$ cat src/rtl/mips_pkg.sv
// Shared types for the multi-cycle datapath: shift modes and shifter FSM states.
package mips_pkg;

    // Shift operation selected by the 2-bit modo field
    typedef enum logic [1:0] {
        MODO_SLL = 2'b00,
        MODO_SRL = 2'b01,
        MODO_SRA = 2'b10,
        MODO_ROL = 2'b11
    } modo_t;

    // Sequential shifter control states
    typedef enum logic [1:0] {
        OCIOSO  = 2'b00,
        DESLOCA = 2'b01,
        FIM     = 2'b10
    } estado_t;

    // Bits to shift this step: the remaining amount, capped at the per-cycle step
    function automatic int passo_k(input int restante, input int passo);
        return (restante > passo) ? passo : restante;
    endfunction

endpackage

$ cat src/rtl/deslocador_passo.sv
// Single-step combinational shifter: shifts acc by k (0..STEP) according to modo.
// Rotate-left for modo=11 is only built when DESLOCADOR_ROTATE_EN is defined;
// otherwise modo=11 falls through to SLL.
module deslocador_passo
    import mips_pkg::*;
#(
    parameter int WIDTH = 32,
    parameter int STEP  = 4,
    parameter int K_W   = $clog2(STEP + 1)
) (
    input  logic [WIDTH-1:0] acc,
    input  logic [K_W-1:0]   k,
    input  modo_t            modo,
    output logic [WIDTH-1:0] acc_prox
);

    logic [K_W-1:0] k_lim;

    // Clamp the step amount so a bad k can never exceed the step size
    always_comb begin
        k_lim = k;
        if (int'(k) > STEP) begin
            k_lim = K_W'(STEP);
        end
    end

    // Apply one shift step; SRA replicates the current sign bit of acc
    always_comb begin
        acc_prox = acc << k_lim;
        case (modo)
            MODO_SRL: acc_prox = acc >> k_lim;
            MODO_SRA: acc_prox = $signed(acc) >>> k_lim;
`ifdef DESLOCADOR_ROTATE_EN
            // k_lim=0 shifts right by WIDTH, which yields zero, leaving acc intact
            MODO_ROL: acc_prox = (acc << k_lim) | (acc >> (WIDTH - int'(k_lim)));
`endif
            default:  acc_prox = acc << k_lim;
        endcase
    end

endmodule

$ cat src/rtl/deslocador_seq.sv
// Multi-cycle shifter with start/done handshake; shifts at most STEP bits per cycle.
// Optional rotate-left mode (modo=11) enabled by macro DESLOCADOR_ROTATE_EN.
module deslocador_seq
    import mips_pkg::*;
#(
    parameter int WIDTH   = 32,
    parameter int STEP    = 4,
    parameter int SHAMT_W = $clog2(WIDTH)
) (
    input  logic               clock,
    input  logic               reset,
    input  logic               inicio,
    input  logic [WIDTH-1:0]   entrada,
    input  logic [SHAMT_W-1:0] shamt,
    input  logic [1:0]         modo,
    output logic [WIDTH-1:0]   saida,
    output logic               ocupado,
    output logic               pronto
);

    localparam int K_W = $clog2(STEP + 1);

    estado_t            estado;
    logic [WIDTH-1:0]   acc;
    logic [SHAMT_W-1:0] rem;
    modo_t              modo_r;
    logic [K_W-1:0]     k;
    logic [WIDTH-1:0]   acc_prox;
    logic               ultimo;

    // Step size for this cycle and last-step detection
    always_comb begin
        k      = K_W'(passo_k(int'(rem), STEP));
        ultimo = (int'(rem) <= STEP);
    end

    deslocador_passo #(
        .WIDTH (WIDTH),
        .STEP  (STEP),
        .K_W   (K_W)
    ) u_passo (
        .acc      (acc),
        .k        (k),
        .modo     (modo_r),
        .acc_prox (acc_prox)
    );

    // Control FSM with registered outputs; saida only updates on the last step
    always_ff @(posedge clock or negedge reset) begin
        if (!reset) begin
            estado  <= OCIOSO;
            acc     <= '0;
            rem     <= '0;
            modo_r  <= MODO_SLL;
            saida   <= '0;
            ocupado <= 1'b0;
            pronto  <= 1'b0;
        end else begin
            pronto <= 1'b0;
            case (estado)
                OCIOSO: begin
                    if (inicio) begin
                        acc     <= entrada;
                        rem     <= shamt;
                        modo_r  <= modo_t'(modo);
                        ocupado <= 1'b1;
                        estado  <= DESLOCA;
                    end
                end
                DESLOCA: begin
                    acc <= acc_prox;
                    rem <= rem - SHAMT_W'(k);
                    if (ultimo) begin
                        saida  <= acc_prox;
                        estado <= FIM;
                    end
                end
                FIM: begin
                    pronto  <= 1'b1;
                    ocupado <= 1'b0;
                    estado  <= OCIOSO;
                end
                default: begin
                    ocupado <= 1'b0;
                    estado  <= OCIOSO;
                end
            endcase
        end
    end

endmodule

$ cat config.mk
export PLATFORM = ihp-sg13g2
export DESIGN_NAME = deslocador_seq
export DESIGN_NICKNAME = d
export VERILOG_FILES = /design/src/rtl/mips_pkg.sv /design/src/rtl/deslocador_passo.sv /design/src/rtl/deslocador_seq.sv
export SDC_FILE = /design/constraint.sdc
export NUM_CORES = 1
export LEC_CHECK = 0
export ABC_AREA = 1
export BUFFER_PORTS_ARGS = -buffer_cell sg13g2_buf_2
export CAP_MARGIN = 10
export CORE_MARGIN = 24
export CORE_UTILIZATION = 40
export CTS_BUF_LIST = sg13g2_buf_8
export DETAILED_ROUTE_END_ITERATION = 8
export RECOVER_POWER = 50
export SYNTH_ARGS = -nofsm -noshare
export SYNTH_HDL_FRONTEND = slang
export SYNTH_HIERARCHICAL = 1
export SYNTH_SLANG_ARGS = --single-unit
$ cat constraint.sdc
create_clock -name clock -period 4.3 [get_ports clock]
set_input_delay 0.86 -clock clock [delete_from_list [all_inputs] [get_ports clock]]
set_output_delay 0.86 -clock clock [all_outputs]
set_load 0.005 [all_outputs]
* After elaboration in Yosys (flattened, before gate mapping)
Index checks and enable logic that the tools add are counted.
** Storage, ports and cells
- Output and inout bits :: 34
- Word-level logic and storage cells :: 41
- Bits of input ports :: 42
- Register bits after elaboration :: 75
** Cells by class
- Bitwise gates (word level) :: 1
- Equal/unequal tests :: 6
- Add/subtract/negate cells :: 1
- Shifts and indexed selects :: 3
- Magnitude comparators :: 3
- Reductions and logical operators :: 7
- Mux-type cells :: 13
** Operators with widths (count)
- $pmux 32 s2 :: 2
- $mux 32 :: 1
- $shl 32x3->32 :: 1
- $shr 32x3->32 :: 1
- $sshr 32x3->32 :: 1
- $pmux 5 s2 :: 1
- $reduce_and 2->1 :: 5
- $mux 3 :: 2
- $gt 5x3->1 const B :: 1
- $le 5x3->1 const B :: 1
- $mux 5 :: 1
- $sub 5x3->5 :: 1
- $eq 2x1->1 const B :: 2
- $eq 2x2->1 const B :: 2
- $mux 2 :: 2
- $ne 2x2->1 const B :: 2
- $pmux 2 s2 :: 1
- $gt 3x3->1 const B :: 1
- $logic_not 2->1 :: 1
- $mux 1 :: 2
- $pmux 1 s2 :: 1
- $reduce_bool 2->1 :: 1
- $not 1->1 :: 1

* Longest topological paths before layout
Gate-level depths: netlist of the first run.
- Word-level depth :: 7
- Gate-level depth with buffers :: 16
- Gate-level depth less buffers :: 14

* Modules after synthesis
Netlist of the first run, hierarchy kept.
** By module, submodules not included
- deslocador_seq :: sequential area each 3674.2 µm², instances 1, cells an instance 369, area an instance 6053.4 µm²
- deslocador_passo :: sequential area each 0.0 µm², instances 1, cells an instance 468, area an instance 4115.0 µm²

* Worst setup path before layout of the first run
No wires, ideal clock.
- Kind :: register -> register
- Start :: register rem[3]
- End :: register acc[27]
- Data required time :: 4.172 ns
- Setup time :: 0.128 ns
- Buffers on the path :: 3
- Setup slack :: 2.832 ns
- Cell stages (with the launch flop) :: 15
- Period minus slack after synthesis :: 1.468 ns
- Arrival :: 1.340 ns
- Cell sequence :: dfrbpq_1 -> nor2_1 -> nand2_1 -> nor2_1 -> buf_8 -> inv_2 -> nor2_1 -> buf_4 -> inv_4 -> buf_4 -> nand2_1 -> nand3_1 -> a21oi_1 -> nand2_1 -> a22oi_1
** Between the ends
- Cells in the longest elaborated chain, start to end :: 7
- Elaborated cells on any way between the ends :: 9
- Those cells by class :: 2 x order compare; 3 x shift; 4 x mux
** RTL lines
- from (decl) :: line deslocador_seq.sv:25 : logic [SHAMT_W-1:0] rem;
- from (signal assigned) :: line deslocador_seq.sv:64 : rem <= shamt;
- from (signal assigned) :: line deslocador_seq.sv:72 : rem <= rem - SHAMT_W'(k);
- $gt 5x3->1 * :: line mips_pkg.sv:21 : return (restante > passo) ? passo : restante;
- $mux 3 * :: line mips_pkg.sv:21
- via k[2] :: line deslocador_seq.sv:27 : logic [K_W-1:0] k;
- $gt 3x3->1 :: line deslocador_passo.sv:22 : if (int'(k) > STEP) begin
- $mux 3 * :: line deslocador_passo.sv:22
- $shl 32x3->32, or another cell as far along
- $pmux 32 s2 * :: line deslocador_passo.sv:30 : case (modo)
- via acc_prox[27] :: line deslocador_seq.sv:28 : logic [WIDTH-1:0] acc_prox;
- $pmux 32 s2 * :: line deslocador_seq.sv:60 : case (estado)
- to (signal assigned) :: line deslocador_seq.sv:63 : acc <= entrada;
- to (signal assigned) :: line deslocador_seq.sv:71 : acc <= acc_prox;
- to (decl) :: line deslocador_seq.sv:24 : logic [WIDTH-1:0] acc;
Mark *: on every way through the listed nets, which the timed path passes. The rest lies on a longest branch.
A chain may end at the register's enable or synchronous reset.

* Final worst setup path of the first run
- Start :: register rem[3]
- End :: register saida[18]
** Between the ends
- Cells in the longest elaborated chain, start to end :: 6
- Elaborated cells on any way between the ends :: 10
- Those cells by class :: 3 x order compare; 3 x shift; 3 x mux; 1 x reduce/logical
** RTL lines
- $gt 5x3->1 * :: line mips_pkg.sv:21
- $mux 3 * :: line mips_pkg.sv:21
- via k[2] :: line deslocador_seq.sv:27
- $gt 3x3->1 :: line deslocador_passo.sv:22
- $mux 3 * :: line deslocador_passo.sv:22
- $shl 32x3->32, or another cell as far along
- $pmux 32 s2 * :: line deslocador_passo.sv:30
- via acc_prox[18] :: line deslocador_seq.sv:28
- to (signal assigned) :: line deslocador_seq.sv:74 : saida <= acc_prox;
- to (decl) :: line deslocador_seq.sv:16 : output logic [WIDTH-1:0] saida,
Marks and branches as above.

==> results.json, run 1 <==
{
  "status": "finished with violations",
  "violations": "fanout limit",
  "slew_viol_final": 0,
  "dieWidth_um": 207.5,
  "wl_mm": 23.38,
  "cts-root-buf": "buf_8",
  "dpl_worst_slack_ns": 2.176,
  "drive_gt1_frac": 0.08551,
  "hold_slack_ns": 0.2858,
  "dp_hpwl_mm": 18.81,
  "grt_pass1_wl_mm": 37.17,
  "stdcell_area_sq_mm": 0.01102,
  "clk_pin_slew_ns": 0.03,
  "max_freq_mhz": 461.3,
  "initial_core_util": 0.4118,
  "holdBufCountCts": 0,
  "clock_latency_ns": 0.24,
  "place_area_sq_mm": 0.01067,
  "synth-seq-cells": 75,
  "yosys.area_share.simple": 0.3529,
  "core_area_sq_mm": 0.02470,
  "drt-vias-per-instance": 6.032,
  "synth_area_sq_mm": 0.01017,
  "routabilityCongestion": 0.4949,
  "wl_per_cell_um": 24.38,
  "synth_compound_area_frac": 0.1537,
  "worstHoldPathType": "register to register",
  "setup_ws_ns": 2.132,
  "overflow": 0,
  "startpoint_type": "register",
  "setup_viol": 0,
  "finalCriticalPeriod_ns": 2.168,
  "nFillCells": 1640,
  "n_tap_cell": 0,
  "cts_resized": 0,
  "peakVddDrop_v": 0.01037,
  "insertedDiodeCount": 0,
  "grt_usage": 0.07436,
  "drcViolationCount": 0,
  "rsz0062_at_grt": "no",
  "avgSynthCellArea_sq_um": 12.15,
  "tightest_slew_ns": 0.4570,
  "power.leakage_nw": 880.5,
  "synth_area_leader_cell": "dfrbpq_1",
  "cts_sinks": 75,
  "syn_to_final_growth_pct": 8.368,
  "io_buffers": 75,
  "synth_top_area_frac": 0.3613,
  "clockBufferDepth": 2,
  "synthTopCellsByArea": "dfrbpq_1 (36%), nand2_1 (18%), nand3_1 (8.2%)",
  "cts_tree": "done",
  "rows": 41,
  "worstPathRequired_ns": 4.40,
  "syn_nets": 879,
  "grt_pass1_vias": 5937,
  "crit_arrival_ns": 2.27,
  "p_per_area_mw_per_mm2": 383.1,
  "cts_htree_levels": 4,
  "fin_crit_sh": 0.5041,
  "drv_fanout": 1,
  "yosysWarnings": 4,
  "nets": 998,
  "synth-xor-area-share": 0.002855,
  "grt_max_degree": 17,
  "fp.dieH_um": 207.5,
  "dr.pass1.iters": 4,
  "synth_comb_area_leader": "simple AND/OR/NAND/NOR gates",
  "yosysSeqAreaShare": 0.3613,
  "cap_viol_max_count": 0,
  "critPathCaptureType": "register",
  "slew_headroom": 0.8177,
  "syn_inst": 837,
  "final.setup.tns_ns": 0,
  "postCtsSetupBuffers": 0,
  "drt_iter0_markers": 302,
  "ant_nets": 0,
  "io_pins": 76,
  "vias": 5785,
  "crit_fanout": 8,
  "synth.distinct_cells": 31,
  "dieArea_sq_mm": 0.04304,
  "hold_viol": 0,
  "final.setup_skew_ns": 0.006532,
  "cts_made_buffers": 17,
  "antenna_found_initial": 0,
  "worstSetupPathType": "register to register",
  "synthMuxAreaShare": 0.003569
}
final cells by class:
type / instances / area (sq um) / area share
inverter: 91 / 522.5 / 0.04742
clock buffer: 17 / 401.0 / 0.03638
clock inverter: 5 / 27.22 / 0.002470
timing repair buffer: 153 / 1181 / 0.1072
multi-input combinational: 618 / 5215 / 0.4732
sequential: 75 / 3674 / 0.3334
synth_stat cells:
cell type  instances
mux2_1             2
inv_1             84
nor2_1            50
o21ai_1           87
a22oi_1           33
nand3_1           92
inv_8              1
nor2_2             4
dfrbpq_1          75
a21o_1             4
buf_2             14
nor3_1             9
buf_1             16
nand2_2           15
inv_4              3
inv_2              3
and2_1             6
nor4_1             1
nor2b_1           12
nand3b_1           2
buf_8             12
buf_4              9
a21oi_1           37
xnor2_1            1
a21oi_2            2
xor2_1             1
nand4_1            1
nand2b_1           4
buf_16             2
nand2_1          254
nor2b_2            1
report_power, final:
part,internal (mW),switching [mW]
combinational,0.747,1.39
clock,0.291,0.193
sequential,1.44,0.168
total,2.48,1.75
registers in the layout (all words and copies together) (netlist names):
name     count
acc         32
pronto       1
estado       2
saida       32
rem          5
ocupado      1
modo_r       2
placed cells by master, fill, tap and decap left out, types with 2 or more instances in the layout:
cell / Yosys / final
nand2_1: 254 / 255
buf_1: 16 / 114
nand3_1: 92 / 92
inv_1: 84 / 91
o21ai_1: 87 / 87
dfrbpq_1: 75 / 75
nor2_1: 50 / 50
buf_2: 14 / 39
a21oi_1: 37 / 37
a22oi_1: 33 / 33
buf_8: 12 / 17
nand2_2: 15 / 14
nor2b_1: 12 / 12
nor3_1: 9 / 9
and2_1: 6 / 6
a21o_1: 4 / 4
nor2_2: 4 / 4
nand2b_1: 4 / 4
inv_4: 3 / 2
mux2_1: 2 / 2
inv_2: 3 / 2
a21oi_2: 2 / 2
nand3b_1: 2 / 2
path summary, 6_finish.rpt:
check,end,slack (ns),depth (start not counted),from
min in group asynchronous,rem[4]$_DFFE_PN0P_,0.95,1,reset
max in group asynchronous,saida[31]$_DFFE_PN0P_,2.52,4,reset
setup / recovery,saida[18]$_DFFE_PN0P_,2.13,16,rem[3]$_DFFE_PN0P_
hold reg to reg,saida[15]$_DFFE_PN0P_,0.29,2,saida[15]$_DFFE_PN0P_
hold / removal,saida[15]$_DFFE_PN0P_,0.29,2,saida[15]$_DFFE_PN0P_
setup reg to reg,saida[18]$_DFFE_PN0P_,2.13,16,rem[3]$_DFFE_PN0P_
cell families (layout without fill, tap and decap cells):
family | count (synthesis) | in the layout
and+or+nand+nor | 451 | 451
AOI/OAI and AO/OA | 163 | 163
buffers and inverters | 144 | 266
DFF | 75 | 75
xor gates and xnor gates | 2 | 2
muxes | 2 | 2
metrics by stage:
stage | cells | power (mW) | util
2_1_floorplan | 837 | 3.208 | -
3_3_place_gp | 937 | 3.765 | 0.4320
3_5_place_dp | 937 | 3.774 | 0.4320
4_1_cts | 959 | 4.274 | 0.4493
5_1_grt | 959 | 4.595 | 0.4462
6_report | 959 | 4.222 | 0.4462
critical path: stages (launching register included):
cell	delay (ns)
dfrbpq_1	0.20
nor2_1	0.08
nand2_1	0.09
buf_1	0.25
inv_8	0.08
nand2_2	0.06
buf_1	0.17
buf_1	0.19
buf_1	0.21
nand2_1	0.13
nand2_1	0.08
nand2_1	0.10
nand2_1	0.06
nor2_1	0.06
nor2_1	0.11
inv_1	0.06
o21ai_1	0.10
routing by layer:
| metal | up-vias | GRT usage | wire [um] |
|---|---|---|---|
| Metal1 | 3004 | - | - |
| Metal2 | 2634 | 0.1739 | 11440 |
| Metal3 | 147 | 0.1281 | 11310 |
| Metal4 | 0 | 0 | 636 |
| Metal5 | - | 0 | 0 |
No activity file was read; power rests on OpenSTA's default activity.
==> inputs of run 2 (changes only) <==
Settings changed: ABC_AREA 1 to 0.
Clock period 4.3 ns to 1.95 ns, I/O delays scaled along.
==> run 2 against run 1 <==
The run still ends with fanout limit unresolved. Critical path depth decreased by 5. Sequential share of layout area decreased by 1.6 points. Setup slack got worse by 2.0 ns. Combinational power increased to 2.6 times the previous value. Sequential power increased by 120%. Synthesized cell count decreased by 27%. Maximum frequency increased by 20%. Design area increased by 5.0%. Clock skew decreased by 0.0030 ns. First-iteration DRC count decreased by 24%. Wire length decreased by 2.5%. Critical endpoint is now acc[8]$_DFFE_PN0P_. Largest power group unchanged. Highest routed layer is now Metal5.
==> results.json, run 2 <==
{
  "switching_share": 0.3484,
  "seq_area_sq_mm": 0.003674,
  "nets": 786,
  "drcViolationCount": 0,
  "synthTopCellsByArea": "dfrbpq_1 (35%), mux2_1 (17%), mux4_1 (11%)",
  "slew_headroom": 0.8241,
  "nFillCells": 1565,
  "syn_inst": 613,
  "setup_viol": 0,
  "yosysWarnings": 4,
  "final.setup.tns_ns": 0,
  "drive_gt1_frac": 0.1406,
  "io_buffers": 75,
  "cts_htree_levels": 4,
  "crit_chain": "nor3_1 > and2_2 > buf_4 > buf_2 > mux2_1 > mux2_1 > mux2_1 > mux2_1 > and2_1 > a21oi_1 > o21ai_1",
  "dieArea_sq_mm": 0.04390,
  "vias": 5023,
  "hold_depth": 2,
  "clock_latency_ns": 0.23,
  "cpMostUsedCell": "mux2_1",
  "p_per_area_mw_per_mm2": 870.1,
  "dp_hpwl_mm": 18.35,
  "metal3_usage": 0.1133,
  "ant_nets": 0,
  "fp.dieH_um": 209.5,
  "drt_iter0_markers": 229,
  "critical_path.endpoint": "acc[8]$_DFFE_PN0P_",
  "grt_pass1_vias": 5207,
  "cts_tree": "done",
  "io_pins": 76,
  "routabilityCongestion": 0.5079,
  "cts_made_buffers": 17,
  "pwr-share-comb": 0.542,
  "status": "finished with violations",
  "synth_area_sq_mm": 0.01043,
  "multi_input_area_sq_mm": 0.005773,
  "path_depth": 11,
  "worstSetupPathType": "register to register",
  "cts_sinks": 75,
  "cp-startpoint": "rem[2]$_DFFE_PN0P_",
  "slowest_delay_ns": 0.23,
  "fin_crit_sh": 0.9269,
  "layout_commonest_cell": "buf_1",
  "holdBufCountCts": 0,
  "wl_mm": 22.80,
  "grt_util_metal4": 0.0005924,
  "finalCriticalPeriod_ns": 1.807,
  "dieWidth_um": 209.5,
  "clockPowerShare": 0.105,
  "r2r_cells": 11,
  "synth.distinct_cells": 32,
  "initial_core_util": 0.4075,
  "wl_per_cell_um": 30.53,
  "seqPwrFrac": 0.353,
  "synth_commonest_cells": "mux2_1 (98), dfrbpq_1 (75), nand2_1 (58), a21oi_1 (56), o21ai_1 (55)",
  "worstPathRequired_ns": 2.06,
  "grt_pass1_wl_mm": 36.07,
  "postCtsSetupBuffers": 0,
  "slowest_stage": "dfrbpq_1",
  "cap_viol_max_count": 0,
  "crit_fanout": 8,
  "clockBufferDepth": 2,
  "synth-seq-cells": 75,
  "tightest_slew_ns": 0.4411,
  "insertedDiodeCount": 0,
  "antenna_found_initial": 0,
  "overflow": 0,
  "slew_viol_final": 0,
  "drv_fanout": 1,
  "regToRegStartpoint": "rem[2]$_DFFE_PN0P_",
  "finalPower_mw": 10.07,
  "fin_util": 0.4521,
  "p_sw_mw": 3.509,
  "final_cell_mix": "buf_1 (106), mux2_1 (98), dfrbpq_1 (75), buf_2 (75), nand2_1 (58)",
  "max_freq_mhz": 553.3,
  "dr.pass1.iters": 4,
  "critPathBufInv": 2,
  "peakVddDrop_v": 0.01143,
  "startpoint_type": "register",
  "synth_top_area_frac": 0.3521,
  "power.leakage_nw": 938.1,
  "clk_pin_slew_ns": 0.03,
  "critPathCaptureType": "register",
  "synth_area_leader_cell": "dfrbpq_1",
  "ys.flop_type": "dfrbpq_1",
  "grt_max_degree": 17,
  "violations": "fanout limit",
  "final.setup_skew_ns": 0.003561,
  "crit_arrival_ns": 1.92,
  "n_tap_cell": 0,
  "rsz0062_at_grt": "no",
  "syn_to_final_growth_pct": 10.94,
  "metal2_usage": 0.1723,
  "cp_top_family": "multiplexers",
  "yosysSeqAreaShare": 0.3521,
  "drt-vias-per-instance": 6.724,
  "rows": 42,
  "top_regs": "acc x32, saida x32, rem x5",
  "internal_power_mw": 6.562,
  "avgSynthCellArea_sq_um": 17.02,
  "grt_usage": 0.06998,
  "synth.most_common_cell": "mux2_1",
  "core_area_sq_mm": 0.02560,
  "r2r_slack_ns": 0.14,
  "syn_nets": 655,
  "cts-root-buf": "buf_8",
  "r2r_end": "acc[8]$_DFFE_PN0P_",
  "hold_viol": 0,
  "gr-max-usage-layer": "Metal2",
  "worstHoldPathType": "register to register"
}
[run 2: changes by cell type after synthesis, sizes merged, moves of 5 or more]
cell    delta
nand2    -211
nor3       -5
inv       -73
a22oi     -16
o21ai     -32
a221oi     +9
nand3     -70
mux2      +96
buf       +24
nand2b    +12
a21oi     +17
mux4      +29
and2      +32
nor2      -42
[run 2: routing by layer]
metal	vias to the layer above	wire [um]
Metal2	2361	11430
Metal5	-	52
Metal3	119	10490
Metal4	4	839
Metal1	2539	-
[run 2: metrics by stage]
stage / setup slack (ns) / instances / instance area (sq um) / hold WS [ns]
after floorplan: 0.4027 / 613 / 10430 / 0.2605
after global placement: 0.2313 / 725 / 11190 / 0.2721
after detailed placement: 0.09362 / 725 / 11190 / 0.2791
after CTS: 0.09921 / 747 / 11610 / 0.2874
after global routing: 0.004164 / 747 / 11580 / 0.2961
final: 0.1425 / 747 / 11580 / 0.2909
[run 2: power groups by stage]
stage	Combinational [mW]	Sequential, mW	Clock, mW
floorplan	4.43	3.35	0
global placement	5.36	3.56	0
detailed placement	5.48	3.58	0
CTS	5.50	3.57	1.09
global route	5.99	3.64	1.15
finish	5.45	3.56	1.06
[run 2: kinds of logic after synthesis]
kind of cell	Yosys count	share of synthesized area
flops	75	0.3521
mux	127	0.2763
buf+inv	95	0.09425
compound gates	144	0.1352
xor+xnor	2	0.002782
simple gates	170	0.1393
[run 2: worst min-delay path, delay by kind of cell, from the launching register on]
kind | cells | cell delay [ns]
compound gates | 1 | 0.04
simple gates | 1 | 0.04
flops | 1 | 0.17
[run 2: layout make-up]
cell class,instances,share of cell area
Clock inverter,5,0.002351
Timing Repair Buffer,189,0.1384
Inverter,18,0.008464
Sequential cell,75,0.3174
Multi-Input combinational cell,443,0.4987
Clock buffer,17,0.03464
[run 2: how the worst min path moves through the flow]
stage	startpoint	endpoint	slack [ns]
2_1_floorplan	acc[11]$_DFFE_PN0P_	acc[11]$_DFFE_PN0P_	0.26
3_3_place_gp	acc[8]$_DFFE_PN0P_	acc[8]$_DFFE_PN0P_	0.27
3_5_place_dp	acc[19]$_DFFE_PN0P_	acc[19]$_DFFE_PN0P_	0.28
4_1_cts	acc[19]$_DFFE_PN0P_	acc[19]$_DFFE_PN0P_	0.29
5_1_grt	shamt[1]	rem[1]$_DFFE_PN0P_	0.30
6_report	acc[19]$_DFFE_PN0P_	acc[19]$_DFFE_PN0P_	0.29
[run 2: what timing repair did]
item,CTS,global route
hold endpoints to repair,0,0
endpoints found under the setup margin,0,6
gates resized for setup,0,3
==> inputs of run 3 (changes only) <==
Settings changed: MAX_ROUTING_LAYER from default to Metal4, TNS_END_PERCENT from default to 30.
==> run 3 against run 2 <==
Die area did not move. Via count rose by 0.46%. Sequential share of layout area barely moved. Sequential power barely moved. The flow still finishes with violations (fanout limit). Design area barely moved. Flip-flop and latch count did not move.
==> results.json, run 3 (synthesis results as in run 2) <==
{
  "status": "finished with violations",
  "violations": "fanout limit",
  "wl_mm": 22.86,
  "metal3_usage": 0.1133,
  "cts_resized": 0,
  "grt_pass1_wl_mm": 36.29,
  "crit_fanout": 8,
  "cts_sinks": 75,
  "insertedDiodeCount": 0,
  "n_tap_cell": 0,
  "p_per_area_mw_per_mm2": 871.4,
  "fin_crit_sh": 0.9308,
  "clock_latency_ns": 0.24,
  "switching_share": 0.3495,
  "drv_fanout": 1,
  "hold_slack_ns": 0.2916,
  "slew_headroom": 0.8348,
  "antenna_found_initial": 0,
  "worstHoldPathType": "register to register",
  "finalCriticalPeriod_ns": 1.815,
  "drive_gt1_frac": 0.1379,
  "r2r_cells": 11,
  "grt_usage": 0.09710,
  "worstPathRequired_ns": 2.06,
  "fp.dieH_um": 209.5,
  "seqPwrFrac": 0.353,
  "cts_tree": "done",
  "cap_viol_max_count": 0,
  "overflow": 0,
  "critical_path.endpoint": "acc[8]$_DFFE_PN0P_",
  "hold_viol": 0,
  "critPathCaptureType": "register",
  "crit_arrival_ns": 1.93,
  "initial_core_util": 0.4075,
  "regToRegStartpoint": "rem[2]$_DFFE_PN0P_",
  "holdBufCountCts": 0,
  "vias": 5046,
  "cts-root-buf": "buf_8",
  "worstSetupPathType": "register to register",
  "dieWidth_um": 209.5,
  "core_area_sq_mm": 0.02560,
  "nets": 786,
  "stdcell_count": 747,
  "power.leakage_nw": 937.9,
  "cts_made_buffers": 17,
  "rsz0062_at_grt": "no",
  "peakVddDrop_v": 0.01149,
  "rows": 42,
  "clockPowerShare": 0.105,
  "p_sw_mw": 3.524,
  "dp.cells": 725,
  "wl_per_cell_um": 30.60,
  "pwr-share-comb": 0.542,
  "dr.pass1.iters": 4,
  "fin_util": 0.4520,
  "drcViolationCount": 0,
  "r2r_slack_ns": 0.13,
  "r2r_end": "acc[8]$_DFFE_PN0P_",
  "gr-max-usage-layer": "Metal2",
  "grt_pass1_vias": 5223,
  "cp-startpoint": "rem[2]$_DFFE_PN0P_",
  "final.setup.tns_ns": 0,
  "slew_viol_final": 0,
  "internal_power_mw": 6.559,
  "final_cell_mix": "buf_1 (107), mux2_1 (98), dfrbpq_1 (75)",
  "grt_max_degree": 17,
  "layout_commonest_cell": "buf_1",
  "postCtsSetupBuffers": 0,
  "grt_util_metal4": 0.0003949,
  "clockBufferDepth": 2,
  "drt_iter0_markers": 293,
  "io_pins": 76,
  "clk_pin_slew_ns": 0.03,
  "dp_hpwl_mm": 18.35,
  "drt-vias-per-instance": 6.755,
  "ant_nets": 0,
  "startpoint_type": "register",
  "dieArea_sq_mm": 0.04390,
  "top_regs": "acc x32, saida x32, rem x5",
  "max_freq_mhz": 550.9,
  "cts_htree_levels": 4,
  "routabilityCongestion": 0.6286,
  "tightest_slew_ns": 0.4142,
  "nFillCells": 1566,
  "io_buffers": 75,
  "setup_viol": 0,
  "metal2_usage": 0.1731,
  "syn_to_final_growth_pct": 10.90,
  "final.setup_skew_ns": 0.004203
}
-- run 3: cell types whose count changed in the layout (fill, tap and decap cells not counted) --
cell / before / now
and2_2: 2 / 1
buf_1: 106 / 107
and2_1: 36 / 37
buf_2: 75 / 74
-- run 3: how the worst min path moves through the flow --
stage,startpoint,endpoint,slack [ns],depth (start not counted)
final,acc[19]$_DFFE_PN0P_,acc[19]$_DFFE_PN0P_,0.29,2
after global routing,shamt[1],rem[1]$_DFFE_PN0P_,0.30,3
after CTS,acc[19]$_DFFE_PN0P_,acc[19]$_DFFE_PN0P_,0.29,2
after detailed placement,acc[19]$_DFFE_PN0P_,acc[19]$_DFFE_PN0P_,0.28,2
after global placement,acc[8]$_DFFE_PN0P_,acc[8]$_DFFE_PN0P_,0.27,2
after floorplan,acc[11]$_DFFE_PN0P_,acc[11]$_DFFE_PN0P_,0.26,2
-- run 3: routing by layer --
| layer | routed length, um | up-vias |
|---|---|---|
| Metal3 | 10520 | 119 |
| Metal1 | - | 2536 |
| Metal4 | 711 | 0 |
| Metal2 | 11630 | 2391 |
| Metal5 | 0 | - |
-- run 3: area by class of cell --
class	count	area, sq um	share of cell area
Clock buffer	17	401.0	0.03465
Clock inverter	5	27.22	0.002352
Inverter	18	97.98	0.008467
Multi-Input combinational cell	443	5772	0.4987
Sequential cell	75	3674	0.3175
Timing Repair Buffer	189	1600	0.1383
-- run 3: power groups by stage --
stage          clock (mW)  combinational (mW)  sequential, mW
3_3_place_gp            0                5.36            3.56
6_report             1.06                5.47            3.56
3_5_place_dp            0                5.48            3.58
5_1_grt              1.15                5.99            3.64
2_1_floorplan           0                4.43            3.35
4_1_cts              1.09                5.50            3.57
-- run 3: through the flow --
stage          power (mW)  area (sq um)  setup slack (ns)
4_1_cts             10.16         11610           0.09921
3_3_place_gp        8.920         11190            0.2313
3_5_place_dp        9.063         11190           0.09362
2_1_floorplan       7.780         10430            0.4027
6_report            10.08         11570            0.1349
5_1_grt             10.77         11570           0.01337
-- run 3: worst max-delay path: stages (launching register included) --
cell      delay, ns
dfrbpq_1       0.23
nor3_1         0.20
and2_2         0.19
buf_4          0.14
buf_2          0.14
mux2_1         0.19
mux2_1         0.12
mux2_1         0.11
mux2_1         0.14
and2_1         0.08
a21oi_1        0.07
o21ai_1        0.07
